<file path="src/rtl/lp_expect_tracker.sv">
// Commit-side landing-pad expectation (ELP) tracker; state/outputs update one cycle after the qualifying commit.
// No backpressure: every committed instruction is observed, and a raised fault is held until a trap acknowledges it.
module lp_expect_tracker #(
    parameter int LBL_W = 20,
    parameter int CNT_W = 16
) (
    input  logic             clk_i,
    input  logic             rst_i,
    input  logic             xlpad_i,
    input  logic             debug_mode_i,
    input  logic             commit_valid_i,
    input  logic             commit_is_indirect_i,
    input  logic             commit_is_lpad_i,
    input  logic [LBL_W-1:0] commit_label_i,
    input  logic [1:0]       complete_cfi_i,
    input  logic             trap_i,
    input  logic             xret_i,
    input  logic             pelp_i,
    output logic             elp_o,
    output logic             pelp_o,
    output logic [LBL_W-1:0] expected_label_o,
    output logic             lp_fault_o,
    output logic [CNT_W-1:0] fault_cnt_o
);

    // Encoding chosen so bit0 is ELP and bit1 is the fault request straight off the flops.
    typedef enum logic [1:0] {
        IDLE   = 2'b00,
        EXPECT = 2'b01,
        FAULT  = 2'b11
    } state_t;

    state_t state;
    state_t state_nxt;
    logic   arm;
    logic   fault_entry;

    always_ff @(posedge clk_i or posedge rst_i) begin
        if (rst_i) begin
            state <= IDLE;
        end else begin
            state <= state_nxt;
        end
    end

    always_comb begin
        state_nxt = state;
        if (trap_i) begin
            state_nxt = IDLE;
        end else if (state == FAULT) begin
            state_nxt = FAULT;
        end else if (xret_i) begin
            state_nxt = (pelp_i && xlpad_i && !debug_mode_i) ? EXPECT : IDLE;
        end else if (!xlpad_i || debug_mode_i) begin
            state_nxt = IDLE;
        end else if (commit_valid_i) begin
            case (state)
                IDLE:    if (commit_is_indirect_i) state_nxt = EXPECT;
                // Only a checked-and-matching LPAD clears the expectation.
                EXPECT:  state_nxt = (commit_is_lpad_i && complete_cfi_i == 2'b11) ? IDLE : FAULT;
                default: state_nxt = state;
            endcase
        end
    end

    always_comb begin
        elp_o      = state[0];
        lp_fault_o = state[1];
        pelp_o     = state[0];
    end

    // The label is captured only when a commit arms the tracker, not on xRET restore.
    assign arm         = (state == IDLE) && (state_nxt == EXPECT) && !xret_i;
    assign fault_entry = (state != FAULT) && (state_nxt == FAULT);

    always_ff @(posedge clk_i or posedge rst_i) begin
        if (rst_i) begin
            expected_label_o <= '0;
        end else if (arm) begin
            expected_label_o <= commit_label_i;
        end
    end

    always_ff @(posedge clk_i or posedge rst_i) begin
        if (rst_i) begin
            fault_cnt_o <= '0;
        end else if (fault_entry && (fault_cnt_o != {CNT_W{1'b1}})) begin
            fault_cnt_o <= fault_cnt_o + CNT_W'(1);
        end
    end

endmodule

</file>
<file path="config.mk">
export PLATFORM = asap7
export DESIGN_NAME = lp_expect_tracker
export DESIGN_NICKNAME = d
export VERILOG_FILES = /design/src/rtl/lp_expect_tracker.sv
export SDC_FILE = /design/constraint.sdc
export NUM_CORES = 1
export LEC_CHECK = 0
export ABC_CLOCK_PERIOD_IN_PS = 265
export BUFFER_PORTS_ARGS = -buffer_cell BUFx4_ASAP7_75t_R
export CORE_UTILIZATION = 51
export CORNER = BC
export DETAILED_ROUTE_END_ITERATION = 6
export PLACE_DENSITY = 0.79
export SLEW_MARGIN = 40
export SYNTH_ARGS = -nofsm -noshare
export SYNTH_HDL_FRONTEND = slang
export SYNTH_SLANG_ARGS = --single-unit
</file>
<file path="constraint.sdc">
# times in ps, capacitances in fF
create_clock -name clk_i -period 265 [get_ports clk_i]
set_input_delay 13.25 -clock clk_i [delete_from_list [all_inputs] [get_ports clk_i]]
set_output_delay 13.25 -clock clk_i [all_outputs]
set_load 2 [all_outputs]
</file>
==> impl_metrics.env <==
export IMPL_syn_area_um2=27.4
export IMPL_drt_wl_total_um=554
export IMPL_fmax_mhz=4570
export IMPL_synthTopCellsByCount="43 x INVx1, 38 x DFFASRHQNx1, 22 x AO21x1, 22 x OA21x2, 10 x XNOR2x2"
export IMPL_cp_max_fo=7
export IMPL_cts_resized=0
export IMPL_start_util=0.535
export IMPL_ys_types=27
export IMPL_leakage_uw=0.0198
export IMPL_drtAntennaViolNets=0
export IMPL_dr_pass1_iters=4
export IMPL_layout_min_cycle_time_ps=219
export IMPL_synth_ff_type="DFFASRHQNx1"
export IMPL_viasPerCell=5.79
export IMPL_holdWs_ps=1.56
export IMPL_post_synth_top_count_cell="INVx1"
export IMPL_row_count=26
export IMPL_portBuffers=70
export IMPL_root_buffer="BUFx2"
export IMPL_status="complete, no violations"
export IMPL_post_route_drc_count=0
export IMPL_min_delay_path_class="primary input to asynchronous set/reset pin"
export IMPL_yosysSeqAreaShare=0.526
export IMPL_critPathMaxStageDelay_ps=55
export IMPL_crit_type="register to register"
export IMPL_async_flop_share=1.00
export IMPL_place_inst=340
export IMPL_vias=2136
export IMPL_holdBufCountCts=21
export IMPL_cts_sinks=38
export IMPL_die_height_um=9.33
export IMPL_drv_cap=0
export IMPL_postCtsSetupRepairBufs=0
export IMPL_p_seq_frac=0.383
export IMPL_slew_headroom=0.642
export IMPL_grt_pass1_wl_um=905
export IMPL_vdd_drop_max_mv=3.80
export IMPL_setup_ws_ps=46.2
export IMPL_grt_use_total=0.0819
export IMPL_clkPwrFrac=0.236
export IMPL_final_cells=369
export IMPL_dp_hpwl_um=406
export IMPL_drtIter0Drc=32
export IMPL_synthCells=187
export IMPL_crit_required_ps=290
export IMPL_clkSlewWorstSetupHoldPaths_ps=26
export IMPL_cellPowerDensity_nw_per_um2=15300
export IMPL_cts_tree="built"
export IMPL_gp_congestion=0.538
export IMPL_end_kind="register"
export IMPL_intPower_uw=432
export IMPL_diodes=0
export IMPL_switchingPower_uw=172
export IMPL_p_comb_frac=0.381
export IMPL_crit_chain="OR4x2 -> OR3x2 -> OR3x1 -> OR4x1 -> OAI21x1"
export IMPL_ctsLongestPathBuffers=2
export IMPL_synthesis_area_per_instance_um2=0.147
export IMPL_synth_area_leaders="DFFASRHQNx1 53%, OA21x2 8.2%, AO21x1 7.0%"
export IMPL_ios=71
export IMPL_yosysTopAreaCellShare=0.526
export IMPL_wire_per_inst_um=1.50
export IMPL_rsz0062_at_grt="false"
export IMPL_total_power_uw=604
export IMPL_die_area_um2=87.0
export IMPL_crit_family="simple AND/OR/NAND/NOR gates"
export IMPL_place_ws_ps=52.1
export IMPL_nets=348
export IMPL_yosysTopAreaCell="DFFASRHQNx1"
export IMPL_cp_start_kind="register"
export IMPL_finalSetupViolCount=0
export IMPL_clock_skew_ps=3.68
export IMPL_ys_ff_latch=38
export IMPL_grt_start_max_net_pins=22
export IMPL_cts_made_buffers=5
export IMPL_drive_gt1_frac=0.445
export IMPL_multi_input_area_um2=10.3
export IMPL_fillers=282
export IMPL_regArea_um2=14.4
export IMPL_cpMaxStageDelayCell="DFFASRHQNx1"
export IMPL_yosys_warnings=1
export IMPL_finalCritPeriodShare=0.826
export IMPL_finalMaxSlewViolations=0
export IMPL_area_growth_syn_to_layout_pct=44.5
export IMPL_grt_overflow=0
export IMPL_grt_pass1_vias=1991
export IMPL_cp_arrival_ps=244
export IMPL_switching_share=0.285
export IMPL_worst_path_buf_inv=0
export IMPL_setup_tns_ps=0
export IMPL_hold_viol_final=0
export IMPL_die_x_um=9.33
export IMPL_clk_latency_ps=38
export IMPL_ctsHtreeMaxLevel=2
export IMPL_core_area_um2=51.2
export IMPL_tightestPinTransition_ps=115
final cells by class:
cell class / count / share of cell area
multi-input cells: 95 / 0.260
clock buffers: 8 / 0.0214
repair buffers: 94 / 0.226
well taps: 52 / 0.0383
flip-flops and latches: 38 / 0.364
tie cells: 38 / 0.0420
inverters: 44 / 0.0490
through the flow:
stage	util	cell area, µm²
2_1_floorplan	-	29.0
3_3_place_gp	0.727	37.2
3_5_place_dp	0.727	37.2
4_1_cts	0.774	39.6
5_1_grt	0.774	39.6
6_report	0.774	39.6
logic make-up (layout without fill, tap and decap cells):
logic type | Yosys count | after routing | share of synthesized area
compound gates | 48 | 48 | 0.175
xor+xnor | 12 | 12 | 0.0713
buf+inv | 53 | 146 | 0.0969
flops | 38 | 38 | 0.526
other cells | 1 | 38 | 0.00160
simple gates | 35 | 35 | 0.130
worst paths after layout:
check,from,to,slack (ps),depth (start not counted)
worst max-delay path,fault_cnt_o[2],fault_cnt_o[15],46,5
worst min-delay path,rst_i,fault_cnt_o[3],2,2
worst max register to register,fault_cnt_o[2],fault_cnt_o[15],46,5
worst min register to register,fault_cnt_o[15],fault_cnt_o[15],41,1
max in group asynchronous,rst_i,expected_label_o[16],191,3
min in group clk_i,commit_label_i[9],expected_label_o[9],4,3
cells in the final DEF, fill, tap and decap left out, types with 2 or more instances in the layout:
cell type / netlist / routed
AND3x1: 2 / 2
AO21x1: 22 / 22
BUFx2: 7 / 27
BUFx3: 1 / 3
BUFx4: 0 / 70
DFFASRHQNx1: 38 / 38
INVx1: 43 / 43
NAND2x1: 2 / 2
NOR2x1: 2 / 2
NOR3x1: 2 / 2
OA21x2: 22 / 22
OR2x2: 2 / 2
OR3x1: 8 / 8
OR3x2: 2 / 2
OR4x1: 9 / 9
OR5x1: 3 / 3
TIEHIx1: 1 / 38
XNOR2x1: 2 / 2
XNOR2x2: 10 / 10
power by group through the flow:
stage | combinational (µW) | clock, µW | sequential [µW]
finish | 230 | 143 | 231
global route | 241 | 150 | 233
CTS | 232 | 144 | 231
detailed placement | 224 | 0 | 237
global placement | 223 | 0 | 237
floorplan | 134 | 0 | 236
worst reg2reg max path: stages (launching register included):
cell	delay [ps]
DFFASRHQNx1	55
OR4x2	42
OR3x2	36
OR3x1	27
OR4x1	35
OAI21x1	12
state kept, by name, indices dropped and copies added, names as in the netlist:
signal and cells:
state 2, fault_cnt_o 16, expected_label_o 20
routing by layer:
layer  global-route usage  routed length [µm]  vias up
M7                      0                   0        -
M5                 0.0441                  36        0
M2                  0.178                 196     1121
M4                 0.0305                  64       43
M3                  0.153                 258      152
M6                      0                   0        0
M1                      -                   -      820
Note: power is estimated with default switching activity, not from simulation.
